## src/rtl/riscv_hazard_pkg.sv

```systemverilog
// Shared types and helpers for the EX-stage forwarding / load-use hazard unit.
package riscv_hazard_pkg;

   localparam int unsigned DEF_REG_ADDR_W = 5;
   // Slot rd is stored at a fixed width; narrower register indices are zero-extended.
   localparam int unsigned SLOT_RD_W      = 8;
   localparam int unsigned FWD_SEL_RF     = 0;

   typedef struct packed {
      logic                 valid;
      logic [SLOT_RD_W-1:0] rd;
      logic                 reg_write;
      logic                 mem_read;
   } fwd_slot_t;

   function automatic int unsigned clog2(input int unsigned value);
      int unsigned w;
      w = 0;
      for (int unsigned i = 0; i < 32; i++) begin
         if ((64'd1 << i) < 64'(value)) w = i + 1;
      end
      return w;
   endfunction

   function automatic logic is_producer(input fwd_slot_t s);
      return s.valid && s.reg_write && (s.rd != '0);
   endfunction

   function automatic logic load_match(input fwd_slot_t s, input logic [SLOT_RD_W-1:0] src);
      return s.valid && s.reg_write && s.mem_read && (s.rd != '0) && (s.rd == src);
   endfunction

endpackage

```

## src/rtl/fwd_slot_pipe.sv

```systemverilog
// Shift register of retiring-writer records: slot 1 takes the EX instruction,
// slot k takes slot k-1, every cycle.
module fwd_slot_pipe
   import riscv_hazard_pkg::*;
#(
   parameter int unsigned DEPTH = 2
) (
   input  logic                  clk,
   input  logic                  reset,
   input  fwd_slot_t             slot_in,
   output fwd_slot_t [DEPTH:1]   slots
);

   fwd_slot_t [DEPTH:1] slot_d;
   fwd_slot_t [DEPTH:1] slot_q;

   always_comb begin
      slot_d    = slot_q;
      slot_d[1] = slot_in;
      for (int unsigned k = 2; k <= DEPTH; k++) begin
         slot_d[k] = slot_q[k-1];
      end
   end

   always_ff @(posedge clk) begin
      if (reset) slot_q <= '0;
      else       slot_q <= slot_d;
   end

   assign slots = slot_q;

endmodule

```

## src/rtl/hazard_forward_unit.sv

```systemverilog
// EX operand forwarding from tracked writer slots plus load-use stall
// detection for ID, with a saturating stall-cycle counter.
module hazard_forward_unit
   import riscv_hazard_pkg::*;
#(
   parameter  int unsigned NUM_FWD_STAGES = 2,
   parameter  int unsigned LOAD_LAT       = 1,
   parameter  int unsigned REG_ADDR_W     = DEF_REG_ADDR_W,
   parameter  int unsigned CNT_W          = 32,
   localparam int unsigned SEL_W          = clog2(NUM_FWD_STAGES + 1)
) (
   input  logic                  clk,
   input  logic                  reset,
   input  logic                  ex_valid,
   input  logic [REG_ADDR_W-1:0] ex_rd,
   input  logic                  ex_reg_write,
   input  logic                  ex_mem_read,
   input  logic [REG_ADDR_W-1:0] ex_rs1,
   input  logic [REG_ADDR_W-1:0] ex_rs2,
   input  logic                  id_valid,
   input  logic [REG_ADDR_W-1:0] id_rs1,
   input  logic [REG_ADDR_W-1:0] id_rs2,
   input  logic                  id_rs1_used,
   input  logic                  id_rs2_used,
   input  logic                  flush,
   output logic [SEL_W-1:0]      fwd_a,
   output logic [SEL_W-1:0]      fwd_b,
   output logic                  stall,
   output logic [CNT_W-1:0]      stall_count
);

   fwd_slot_t                     ex_slot;
   fwd_slot_t [NUM_FWD_STAGES:1]  slots;
   logic [SLOT_RD_W-1:0]          ex_src1, ex_src2, id_src1, id_src2;
   logic                          hazard;
   logic [CNT_W-1:0]              stall_count_d, stall_count_q;

   always_comb begin
      ex_slot = '{valid: ex_valid, rd: SLOT_RD_W'(ex_rd),
                  reg_write: ex_reg_write, mem_read: ex_mem_read};
      ex_src1 = SLOT_RD_W'(ex_rs1);
      ex_src2 = SLOT_RD_W'(ex_rs2);
      id_src1 = SLOT_RD_W'(id_rs1);
      id_src2 = SLOT_RD_W'(id_rs2);
   end

   fwd_slot_pipe #(
      .DEPTH (NUM_FWD_STAGES)
   ) u_slot_pipe (
      .clk     (clk),
      .reset   (reset),
      .slot_in (ex_slot),
      .slots   (slots)
   );

   // Walk from the oldest slot to the newest so the nearest producer overrides.
   always_comb begin
      logic usable;
      fwd_a = SEL_W'(FWD_SEL_RF);
      fwd_b = SEL_W'(FWD_SEL_RF);
      for (int unsigned k = NUM_FWD_STAGES; k >= 1; k--) begin
         usable = is_producer(slots[k]) && !(slots[k].mem_read && (k <= LOAD_LAT));
         if (usable && (slots[k].rd == ex_src1)) fwd_a = SEL_W'(k);
         if (usable && (slots[k].rd == ex_src2)) fwd_b = SEL_W'(k);
      end
      if (reset) begin
         fwd_a = SEL_W'(FWD_SEL_RF);
         fwd_b = SEL_W'(FWD_SEL_RF);
      end
   end

   // A load at position d (EX = 0, slot k = k) blocks the ID reader while d < LOAD_LAT.
   always_comb begin
      hazard = 1'b0;
      if (id_rs1_used && (id_src1 != '0) && load_match(ex_slot, id_src1)) hazard = 1'b1;
      if (id_rs2_used && (id_src2 != '0) && load_match(ex_slot, id_src2)) hazard = 1'b1;
      for (int unsigned d = 1; d < LOAD_LAT; d++) begin
         if (id_rs1_used && (id_src1 != '0) && load_match(slots[d], id_src1)) hazard = 1'b1;
         if (id_rs2_used && (id_src2 != '0) && load_match(slots[d], id_src2)) hazard = 1'b1;
      end
      stall = hazard && id_valid && !flush && !reset;
   end

   always_comb begin
      stall_count_d = stall_count_q;
      if (stall && (stall_count_q != '1)) stall_count_d = stall_count_q + CNT_W'(1);
   end

   always_ff @(posedge clk) begin
      if (reset) stall_count_q <= '0;
      else       stall_count_q <= stall_count_d;
   end

   assign stall_count = stall_count_q;

endmodule

```

## config.mk

```make
export PLATFORM = asap7
export DESIGN_NAME = hazard_forward_unit
export DESIGN_NICKNAME = d
export VERILOG_FILES = /design/src/rtl/riscv_hazard_pkg.sv /design/src/rtl/fwd_slot_pipe.sv /design/src/rtl/hazard_forward_unit.sv
export SDC_FILE = /design/constraint.sdc
export NUM_CORES = 1
export LEC_CHECK = 0
export BUFFER_PORTS_ARGS = -buffer_cell BUFx2_ASAP7_75t_R
export CAP_MARGIN = 10
export CORE_ASPECT_RATIO = 0.7
export CORE_MARGIN = 1
export CORE_UTILIZATION = 59
export CORNER = WC
export DETAILED_ROUTE_END_ITERATION = 8
export GPL_TIMING_DRIVEN = 0
export MAX_ROUTING_LAYER = M5
export PLACE_DENSITY = 0.87
export SETUP_SLACK_MARGIN = 40.0
export SYNTH_ARGS = -nofsm -noshare
export SYNTH_HDL_FRONTEND = slang
export SYNTH_SLANG_ARGS = --single-unit
```

## constraint.sdc

```tcl
# times in ps, capacitances in fF
create_clock -name clk -period 1635 [get_ports clk]
set_input_delay 81.75 -clock clk [delete_from_list [all_inputs] [get_ports clk]]
set_output_delay 81.75 -clock clk [all_outputs]
set_load 5 [all_outputs]
```

Yosys cells after proc, flatten, opt, wreduce, memory -nomap -nowiden
Cells that the tools add are included.
Storage, ports and cells
  register bits: 53
  word-level logic and storage cells: 55
Operators by class
  add/sub/neg operators: 1
  equal/unequal tests: 7
  multiplexer cells: 8
  reductions and logical operators: 30
Operators with widths (count)
  $reduce_bool 8->1: 5
  $add 32x1->32 const B: 1
  $eq 8x5->1: 4
  $ne 32x32->1 const B: 1
  $logic_and 1x1->1: 22
  $mux 2: 6
  $eq 5x5->1: 2
  $logic_not 1->1: 3
  $mux 1: 2

Longest topological paths before layout
Gate-level depths: netlist of run 1.
  word-level depth: 11
  gate-level depth with buffers: 8
  mapped depth without buffers: 6

Modules after synthesis
A second synthesis of run 1 with hierarchy kept.
Second synthesis, totals
  cells, all modules: 359
  area total of the unflattened synthesis: 45.183 um^2
Modules (own cells, without submodules)
  hazard_forward_unit: times used 1, cells each 290, area each 34.817 um^2, sequential area each 9.331 um^2
  fwd_slot_pipe: times used 1, cells each 69, area each 10.366 um^2, sequential area each 6.415 um^2

Worst setup path before layout of run 1
OpenSTA, ideal clock, no wires.
  kind: register -> register
  start: reg stall_count_q[8] (netlist: stall_count[8])
  end: reg stall_count_q[21] (netlist: stall_count[21])
  setup time: 29.2 ps
  data arrival time: 531.8 ps
  data required time: 1605.8 ps
  path slack: 1074.0 ps
  stages on the path, launching flop included: 9
  period minus slack after synthesis: 561.0 ps
  cells stage by stage: DFFHQNx1 > OR5x1 > OR5x1 > OR3x1 > OA211x2 > BUFx6f > BUFx12f > NAND3x2 > AND3x2
On the way
  cells in the longest elaborated chain, start to end: 2
  elaborated cells between the ends (all ways): 3
  classes of those cells: 1 x add/sub; 1 x eq/ne; 1 x reduce/logical
RTL lines
  start, declared: line hazard_forward_unit.sv:36  | logic [CNT_W-1:0] stall_count_d, stall_count_q;
  start signal, assigned: line hazard_forward_unit.sv:91  | else stall_count_q <= stall_count_d;
  branches (longest 2 deep; another with $add 32x1->32)
Parallel ways; which one is timed is not known.
A chain may end at the register's enable or synchronous reset.

Final worst setup path of run 1
Ends and elaborated chain as after synthesis.

==> results of run 1 <==
==> cells in the final DEF (no fill, tap or decap), drive strengths merged <==
cell / instances
AOI21: 4
NOR2: 22
XOR2: 10
OR3: 12
AOI221: 2
BUF: 89
NOR3: 4
AO21: 20
OA21: 9
OA211: 6
NAND3: 2
OR4: 11
AND3: 26
AND4: 6
XNOR2: 19
NAND2: 12
OR5: 6
AO33: 1
AOI211: 1
AOI22: 4
DFFHQN: 47
AO32: 1
INV: 44
AND2: 13
AND5: 8
OR2: 4
==> final timing paths <==
path	startpoint	to	slack (ps)	cells after the start
min reg2reg	u_slot_pipe.slots[1]	u_slot_pipe.slots[12]	79	1
max	stall_count[8]	stall_count[21]	1017	8
min	ex_reg_write	u_slot_pipe.slots[1]	18	2
max reg2reg	stall_count[8]	stall_count[21]	1017	8
==> cell families (layout without fill, tap and decap cells) <==
| logic type | count (synthesis) | in the layout | share of synthesized area (%) |
|---|---|---|---|
| AND/OR/NAND/NOR | 126 | 126 | 31.53 |
| buffers and inverters | 56 | 133 | 8.577 |
| AO/OA/AOI/OAI | 48 | 48 | 13.35 |
| flip-flops | 47 | 47 | 34.75 |
| XOR/XNOR | 29 | 29 | 11.79 |
==> area by class of cell <==
class	instances	area share [%]
Timing Repair Buffer	70	10.93
Clock buffer	6	1.218
Tap cell	50	3.124
Buffer	13	3.218
Clock inverter	1	0.2187
Sequential cell	47	29.37
Inverter	43	4.030
Multi-Input combinational cell	203	47.89
==> metal layers <==
layer	global-route usage [%]	vias to the layer above
M7	-	-
M4	2.653	57
M6	-	0
M5	3.325	0
M3	18.69	266
M1	-	1200
M2	23.52	1552
==> sequential cells by signal (all words and copies together) (netlist names) <==
| signal | cells |
|---|---|
| u_slot_pipe.slots | 15 |
| stall_count | 32 |
==> stage by stage <==
stage | cells | setup WS, ps | total power (uW)
floorplan | 306 | 1074 | 32.89
global placement | 426 | 1043 | 34.86
detailed placement | 426 | 1037 | 34.98
CTS | 433 | 1021 | 47.28
global route | 433 | 1003 | 48.33
finish | 433 | 1017 | 47.29
==> worst register-to-register path, stage by stage, from the launching register on <==
cell and delay (ps):
DFFHQNx1 120, OR5x1 89, OR5x1 100, OR3x1 64
OA211x2 70, BUFx6f 42, BUFx12f 38, NAND3x2 28
AND3x2 45
==> power breakdown <==
group	leakage (uW)	internal, uW	total [uW]	switching, uW
sequential	0.122	26.9	27.4	0.422
combinational	0.472	3.63	6.44	2.35
clock	0.0107	4.84	13.4	8.55
total	0.605	35.4	47.3	11.3
==> impl_results.md, run 1 <==
- Status: finished, final reports clean
- Buf/Inv on CP: 2
- Max Cap Viol: 0
- Worst EP arrival: approximately 680 ps
- Critical Path RT: 1699 ps
- Tmin final: between 600 and 700 ps
- Placer Congestion: 0.6198
- Peak VDD IR: 423.6 uV
- DR iter-0 viols: 69
- Share of layout cells above drive strength 1: 41.25%
- ANT nets after route: 0
- Post-synth top flop: DFFHQNx1
- Hold buffer count at CTS: 0
- Max_slew headroom: 66.90%
- Top cells by instance count after synthesis: DFFHQNx1, INVx1, AND3x1, NOR2x1, AO21x1
- RSZ-0062 raised after global routing: no
- Hold crit path type: input port to flip-flop
- M3 routed WL: 378 um
- Critical path, cell by cell: OR5x1 > OR5x1 > OR3x1 > OA211x2 > BUFx6f > BUFx12f > NAND3x2 > AND3x2
- Post-cts gate resize count: 0
- Area Overhead vs Synth: 18.34%
- Slowest-stage cell, CP: DFFHQNx1
- Post-CTS Setup Repair Bufs: 0
- Synth top area share: 34.75%
- TritonCTS clock tree: done
- CP max stage delay: around 120 ps
- DR WL M4: 92 um
- Crit share post-route: between 30% and 40%
- Top delay family on crit path: simple AND/OR/NAND/NOR gates
- Clock Sinks: 47
- Post-DP Area: 46.00 um^2
- Routed WL per cell: 1.885 um
- Fin util: 71.13%
- CP most frequent cell: OR5x1
- Pwr/cell area: 1013 mW/mm^2
- Multi-input logic area: 22.35 um^2
- Design area: 46.67 um^2
- Seq cells post-synth: 47
- M2 Routed Length: 306 um
- Post-synth cell types: 29
- Avg Vias per Cell: 7.102
- Fmax: 1617 MHz
- Latest clock arrival within the worst-skew pair: 86 ps
- Post-Syn Area: 39.44 um^2
- Min Hold Slack: 17.74 ps
- Remaining Overflow, GRT: 0
- Final WL: 816 um
- Max Used Layer: M5
- Cell taking the most area after synthesis: DFFHQNx1
- Clk slew on worst S/H paths: 68 ps
- Syn Inst Count: 306
- Post-route DRC violation count: 0
- Syn. warnings: 1
- Die Span Y: between 8 and 9 um
- CP Launch Type: flip-flop
- FFs w/ async S/R, synth: 0%
- Clock root cell: BUFx2
- Reg area: 13.71 um^2
- TNS Setup: 0 ps
- Class of the most critical setup path: flip-flop to flip-flop
- Num ports: a little over 70
- CTS Buffer Depth: 2
- Detailed placement HPWL: 659.1 um
- Ant. Diodes: 0
- Vias in the first global route: 2,820
- Final setup vio count: 0
- Via Count: 3,075
- Mapped Nets: 340
- PortBufs: 70
- Width of the die: about 12 um
- Initial core utilization: ~60%
- Slew Limit Fails: 0
- Setup Skew: 9.309 ps
- Tot GR Track Use: 12.85%
- Global-route wire length before repair: 1327 um
- DIE AREA: 104.1 um^2
- Cell with the most instances after synthesis: DFFHQNx1
- Top post-synthesis cells by area: DFFHQNx1, XNOR2x2, AND3x1
- Seq/Total Area, Yosys: roughly a third
- Final Hold Violating Endpoints: 0
- DR pass1 iterations: 3
- Leakage: 0.6051 uW
- Post-layout nets: 417
- Critical Path Sink Type: flip-flop
- CTS Buf Count: 5
- Placeable Area: 65.61 um^2
- # rows: 25
- # H-tree levels: 2
- Largest net degree at the start of global routing: 15
- Fill cells: 351
- Worst Tran Pin Value: 105.9 ps
- CP max FO: 10
- Mean Syn Cell Area: 0.1289 um^2
Note: power is estimated with default switching activity, not from simulation.
==> run 2, diff against run 1 <==
--- a/config.mk
+++ b/config.mk
@@ -9,12 +9,12 @@
 export CAP_MARGIN = 10
 export CORE_ASPECT_RATIO = 0.7
 export CORE_MARGIN = 1
-export CORE_UTILIZATION = 59
+export CORE_UTILIZATION = 55
 export CORNER = WC
 export DETAILED_ROUTE_END_ITERATION = 8
 export GPL_TIMING_DRIVEN = 0
 export MAX_ROUTING_LAYER = M5
-export PLACE_DENSITY = 0.87
+export PLACE_DENSITY = 0.82
 export SETUP_SLACK_MARGIN = 40.0
 export SYNTH_ARGS = -nofsm -noshare
 export SYNTH_HDL_FRONTEND = slang
==> constraint.sdc (replaced) <==
# times in ps, capacitances in fF
create_clock -name clk -period 620 [get_ports clk]
set_input_delay 31 -clock clk [delete_from_list [all_inputs] [get_ports clk]]
set_output_delay 31 -clock clk [all_outputs]
set_load 5 [all_outputs]
==> impl_results.md, run 2 (synthesis gave the netlist of run 1 again) <==
- Leakage: 0.6438 uW (+6.4%)
- Pwr/cell area: 2559 mW/mm^2 (+150%)
- DIE AREA: 110.1 um^2 (+5.8%)
- Share of layout cells above drive strength 1: 45.52% (+4.3 points)
- Area Overhead vs Synth: 23.88%
- Commonest non-fill, non-tap cell in the layout: BUFx2
- Peak VDD IR: 1115 uV (+160%)
- DR iter-0 viols: 69 (unchanged)
- Avg Vias per Cell: 6.788 (-4.4%)
- Slew Limit Fails: 0 (unchanged)
- Clock root cell: BUFx2
- Post-cts gate resize count: 0 (unchanged)
- Setup Skew: 9.616 ps (+0.3073 ps)
- Num ports: 71 (unchanged)
- Sw Ratio: 24.15% (+0.21 points)
- Vias in the first global route: 2,882 (+2.2%)
- Status: finished, final reports clean
- Max reg flops: 32 (unchanged)
- Net switching power: 30.20 uW (+170%)
- Tot GR Track Use: 11.97% (-0.88 points)
- Design area: 48.86 um^2 (+4.7%)
- Final WL: 828 um (+1.5%)
- Remaining Overflow, GRT: 0 (unchanged)
- DR pass1 iterations: 4 (+1)
- TritonCTS clock tree: done
- Fill cells: 357 (+1.7%)
- CTS Buf Count: 5 (unchanged)
- Combinational share of power: 14.0% (+0.4 points)
- Hold crit path type: input port to flip-flop
- Clock Sinks: 47 (unchanged)
- Initial core utilization: 58.17% (-1.9 points)
- Final setup vio count: 0 (unchanged)
- CP Launch Type: flip-flop
- # rows: 25 (unchanged)
- RSZ-0062 raised after global routing: no
- Critical Path RT: 684 ps (-1014 ps)
- Post-route DRC violation count: 0 (unchanged)
- Post-DP Area: 46.00 um^2 (unchanged)
- Detailed placement HPWL: 651 um (-1.2%)
- Max_slew headroom: 64.47% (-2.4 points)
- Worst EP arrival: 634 ps (-47 ps)
- CP max FO: 10 (unchanged)
- ANT nets after route: 0 (unchanged)
- Via Count: 3,143 (+2.2%)
- PortBufs: 70 (unchanged)
- Latest clock arrival within the worst-skew pair: 86 ps (about the same)
- Routed WL per cell: 1.788 um (-5.1%)
- Die Span Y: 9.085 um (+2.8%)
- Clk slew on worst S/H paths: 69 ps (about the same)
- Max Cap Viol: 0 (unchanged)
- Ant. Diodes: 0 (unchanged)
- Clk pwr share: 28.3% (about the same)
- Fmax: 1754 MHz (+8.4%)
- Tmin final: 570.1 ps (-48.15 ps)
- Global-route wire length before repair: 1313 um (-1.1%)
- Largest net degree at the start of global routing: 15 (unchanged)
- TNS Setup: 0 ps (unchanged)
- Crit share post-route: 91.95% (+54 points)
- Sequential share of power: 57.7% (-0.3 points)
- Class of the most critical setup path: flip-flop to flip-flop
- Critical Path Sink Type: flip-flop
- # H-tree levels: 2 (unchanged)
- CTS Buffer Depth: 2 (unchanged)
- Final Hold Violating Endpoints: 0 (unchanged)
- Most frequent cells in the layout: BUFx2, DFFHQNx1, INVx1
- Placeable Area: 67.80 um^2 (+3.3%)
- Post-layout nets: 447 (+7.2%)
- Internal power: 94.20 uW (+170%)
- Width of the die: 12.12 um (+3.0%)
- Worst Tran Pin Value: 113.7 ps (+7.775 ps)
- Placer Congestion: 0.6204 (about the same)
run 2: cell types whose count changed in the layout (fill, tap and decap cells not counted), sizes merged:
cell,delta
BUF,+30
run 2: power groups by stage:
stage / logic [uW] / registers [uW] / clock network (uW)
CTS: 17.1 / 72.2 / 35.0
finish: 17.5 / 72.2 / 35.4
global placement: 15.9 / 75.1 / 0
floorplan: 11.1 / 74.9 / 0
detailed placement: 16.1 / 75.1 / 0
global route: 18.2 / 72.3 / 37.3
run 2: metrics by stage:
stage	utilization, %	total power (uW)	setup WS (ps)	std cells	hold slack, ps
detailed placement	67.85	91.22	21.59	426	69.51
global route	72.06	127.9	38.75	463	8.606
floorplan	-	85.96	59.00	306	40.63
finish	72.06	125.0	49.88	463	13.78
CTS	70.77	124.2	45.43	451	1.970
global placement	67.85	91.01	21.48	426	69.64
run 2: routing by layer:
layer  wire, um  up-vias  global-route usage [%]
M1            -     1260                       -
M2          330     1585                   22.12
M3          370      241                   16.96
M7            0        -                       -
M4           87       57                   2.446
M5           40        0                   3.373
M6            0        0                       -
run 2: path summary, 6_finish.rpt:
path | endpoint | slack, ps | cells past startpoint | from
setup / recovery | stall_count[21] | 50 | 8 | stall_count[8]
hold / removal | stall_count[17] | 14 | 3 | reset
setup reg to reg | stall_count[21] | 50 | 8 | stall_count[8]
hold reg to reg | u_slot_pipe.slots[12] | 66 | 1 | u_slot_pipe.slots[1]
run 2: repair_timing:
action	4_1_cts	5_1_grt
endpoints found under the setup margin	20	5
setup buffers	7	8
pin swaps	2	4
hold buffers	11	4
hold endpoints to repair	8	4
run 2: layout make-up:
class                   instances  area [um^2]  area share, %
plain buffers                  13        1.502          3.074
well taps                      50        1.458          2.984
inverters                      43        1.881          3.850
flip-flops and latches         47        13.71          28.05
multi-input cells             203        22.35          45.75
repair buffers                100        7.290          14.92
clock buffers                   6       0.5686          1.164
clock inverters                 1       0.1021         0.2089
run 2: worst max-delay path, cell delays in order, from the launching register on:
cell      delay (ps)
DFFHQNx1          96
OR5x1             94
OR5x1             84
OR3x1             55
OA211x2           69
BUFx6f            40
BUFx12f           34
NAND3x2           27
AND3x2            44
==> run 3, diff against run 2 <==
--- a/config.mk
+++ b/config.mk
@@ -9,12 +9,12 @@
 export CAP_MARGIN = 10
 export CORE_ASPECT_RATIO = 0.7
 export CORE_MARGIN = 1
-export CORE_UTILIZATION = 55
+export CORE_UTILIZATION = 50
 export CORNER = WC
 export DETAILED_ROUTE_END_ITERATION = 8
 export GPL_TIMING_DRIVEN = 0
 export MAX_ROUTING_LAYER = M5
-export PLACE_DENSITY = 0.82
+export PLACE_DENSITY = 0.78
 export SETUP_SLACK_MARGIN = 40.0
 export SYNTH_ARGS = -nofsm -noshare
 export SYNTH_HDL_FRONTEND = slang
==> constraint.sdc (replaced) <==
# times in ps, capacitances in fF
create_clock -name clk -period 500 [get_ports clk]
set_input_delay 25 -clock clk [delete_from_list [all_inputs] [get_ports clk]]
set_output_delay 25 -clock clk [all_outputs]
set_load 5 [all_outputs]
==> impl_results.md, run 3 (synthesis gave the netlist of run 1 again) <==
- Largest net degree at the start of global routing: 15 (unchanged)
- Min Hold Slack: 2.375 ps (-11.40 ps)
- Class of the most critical setup path: flip-flop to flip-flop
- Share of layout cells above drive strength 1: 48.85% (+3.3 points)
- RSZ-0062 raised after global routing: yes
- Via Count: 3,321 (+5.7%)
- Crit path from: stall_count[11]
- TritonCTS clock tree: done
- Global-route wire length before repair: 1445 um (+10%)
- Setup Skew: 10.28 ps (+0.6633 ps)
- Setup WS post-layout: -51.05 ps (-100.9 ps)
- Max_slew headroom: 64.69% (+0.21 points)
- Leakage: 0.7276 uW (+13%)
- Detailed placement HPWL: 669 um (+2.8%)
- Fill cells: 419 (+17%)
- Slowest-stage cell, CP: DFFHQNx1
- TNS Setup: -1197 ps (-1197 ps)
- Placer Congestion: 0.6229 (+0.40%)
- ANT nets after route: 0 (unchanged)
- Pwr/cell area: 3194 mW/mm^2 (+25%)
- Post-route DRC violation count: 0 (unchanged)
- Clock Sinks: 47 (unchanged)
- Reg area: 13.71 um^2 (unchanged)
- Critical Path Sink Type: flip-flop
- Crit share post-route: 110.2% (+18 points)
- Width of the die: 12.62 um (+4.1%)
- CP most frequent cell: OR5x1
- Min-delay src: reset
- Reg2reg start: stall_count[11]
- DR pass1 iterations: 4 (unchanged)
- Most frequent cells in the layout: BUFx2, DFFHQNx1, INVx1
- Critical path, cell by cell: OR5x1 > OR5x1 > OR3x1 > OA211x2 > BUFx6f > BUFx12f > NAND3x2 > AND3x2
- M3 usage: 18.79% (+1.8 points)
- Worst Tran Pin Value: 113.0 ps (-0.6869 ps)
- Slew Limit Fails: 0 (unchanged)
- Clk slew on worst S/H paths: 70 ps (about the same)
- Placed cell count: 430 (+0.94%)
- Tot GR Track Use: 12.05% (+0.076 points)
- Num ports: 71 (unchanged)
- Multi-input logic area: 22.58 um^2 (+1.0%)
- Latest clock arrival within the worst-skew pair: 86 ps (about the same)
- Top delay family on crit path: simple AND/OR/NAND/NOR gates
- Die Span Y: 9.430 um (+3.8%)
- M2 Use GR: 21.30% (-0.82 points)
- CP max FO: 6 (-4)
- Dpl ws: -99.43 ps (-121.0 ps)
- Non-filler instance count after layout: 490 (+5.8%)
- # rows: 27 (+8.0%)
- Avg Vias per Cell: 6.778 (-0.16%)
- CP max stage delay: 104 ps (+7 ps)
- Initial core utilization: 51.12% (-7.1 points)
- Post-layout nets: 470 (+5.1%)
- Status: finished with violations
- Max Cap Viol: 0 (unchanged)
- Worst EP arrival: 614 ps (-20 ps)
- Placeable Area: 77.16 um^2 (+14%)
- PortBufs: 70 (unchanged)
- Max reg flops: 32 (unchanged)
- Post-DP Area: 46.12 um^2 (+0.25%)
- Final WL: 908 um (+9.7%)
- CTS Buf Count: 5 (unchanged)
- Buf/Inv on CP: 2 (unchanged)
- DR iter-0 viols: 59 (-14%)
- Hold crit path type: input port to flip-flop
- Remaining Overflow, GRT: 0 (unchanged)
- Routed WL per cell: 1.853 um (+3.6%)
- M4 Use GR: 1.952% (-0.49 points)
- Commonest non-fill, non-tap cell in the layout: BUFx2
- Clock root cell: BUFx2
- Final Hold Violating Endpoints: 0 (unchanged)
- Area Overhead vs Synth: 31.05%
- Peak VDD IR: 1720 uV (+54%)
- Failing checks: setup timing
- CP Launch Type: flip-flop
- Critical Path RT: 563 ps (-121 ps)
- Design area: 51.69 um^2 (+5.8%)
- DIE AREA: 119.0 um^2 (+8.0%)
- Ant. Diodes: 0 (unchanged)
- Final setup vio count: 32 (+32)
- Busiest grt layer: M2
- # H-tree levels: 2 (unchanged)
- Fmax: 1815 MHz (+3.5%)
- Vias in the first global route: 3,125 (+8.4%)
- CTS Buffer Depth: 2 (unchanged)
- Tmin final: 551.0 ps (-19.07 ps)
[run 3: path summary, 6_finish.rpt]
check                               end  slack (ps)  cells after the start
setup / recovery        stall_count[21]         -51                      8
hold reg to reg   u_slot_pipe.slots[21]          81                      1
hold / removal          stall_count[17]           2                      3
setup reg to reg        stall_count[21]         -51                      8
[run 3: per-stage QoR]
| step | utilization [%] | total power [uW] |
|---|---|---|
| after detailed placement | 59.77 | 113.1 |
| after CTS | 65.68 | 164.4 |
| after global placement | 59.77 | 112.7 |
| after global routing | 66.99 | 167.9 |
| final | 66.99 | 165.1 |
| after floorplan | - | 106.5 |
[run 3: repair_timing]
item,4_1_cts,5_1_grt
setup buffers,24,10
endpoints found under the hold margin,8,1
endpoints found under the setup margin,36,36
pin swaps,17,13
hold buffers,15,1
gates cloned,2,1
gates resized for setup,18,4
[run 3: area by class of cell]
| cell class | count | area share (%) |
|---|---|---|
| Tap cell | 54 | 3.047 |
| Timing Repair Buffer | 123 | 18.14 |
| Multi-Input combinational cell | 203 | 43.70 |
| Buffer | 13 | 3.272 |
| Inverter | 43 | 3.639 |
| Clock buffer | 6 | 1.551 |
| Clock inverter | 1 | 0.1410 |
| Sequential cell | 47 | 26.52 |
[run 3: report_power, final]
group          internal, uW  switching [uW]  total, uW
Clock                  24.5            28.6       53.2
Sequential             88.0            1.10       89.2
Combinational          13.6            8.55       22.7
[run 3: tightest hold or removal path, cell delays in order]
cell      delay [ps]
BUFx2             23
BUFx2             50
AOI211x1          23
[run 3: layer usage]
layer	wire length [um]	vias up
M7	0	-
M6	0	0
M5	39	0
M4	69	58
M3	428	216
M2	370	1741
M1	-	1306
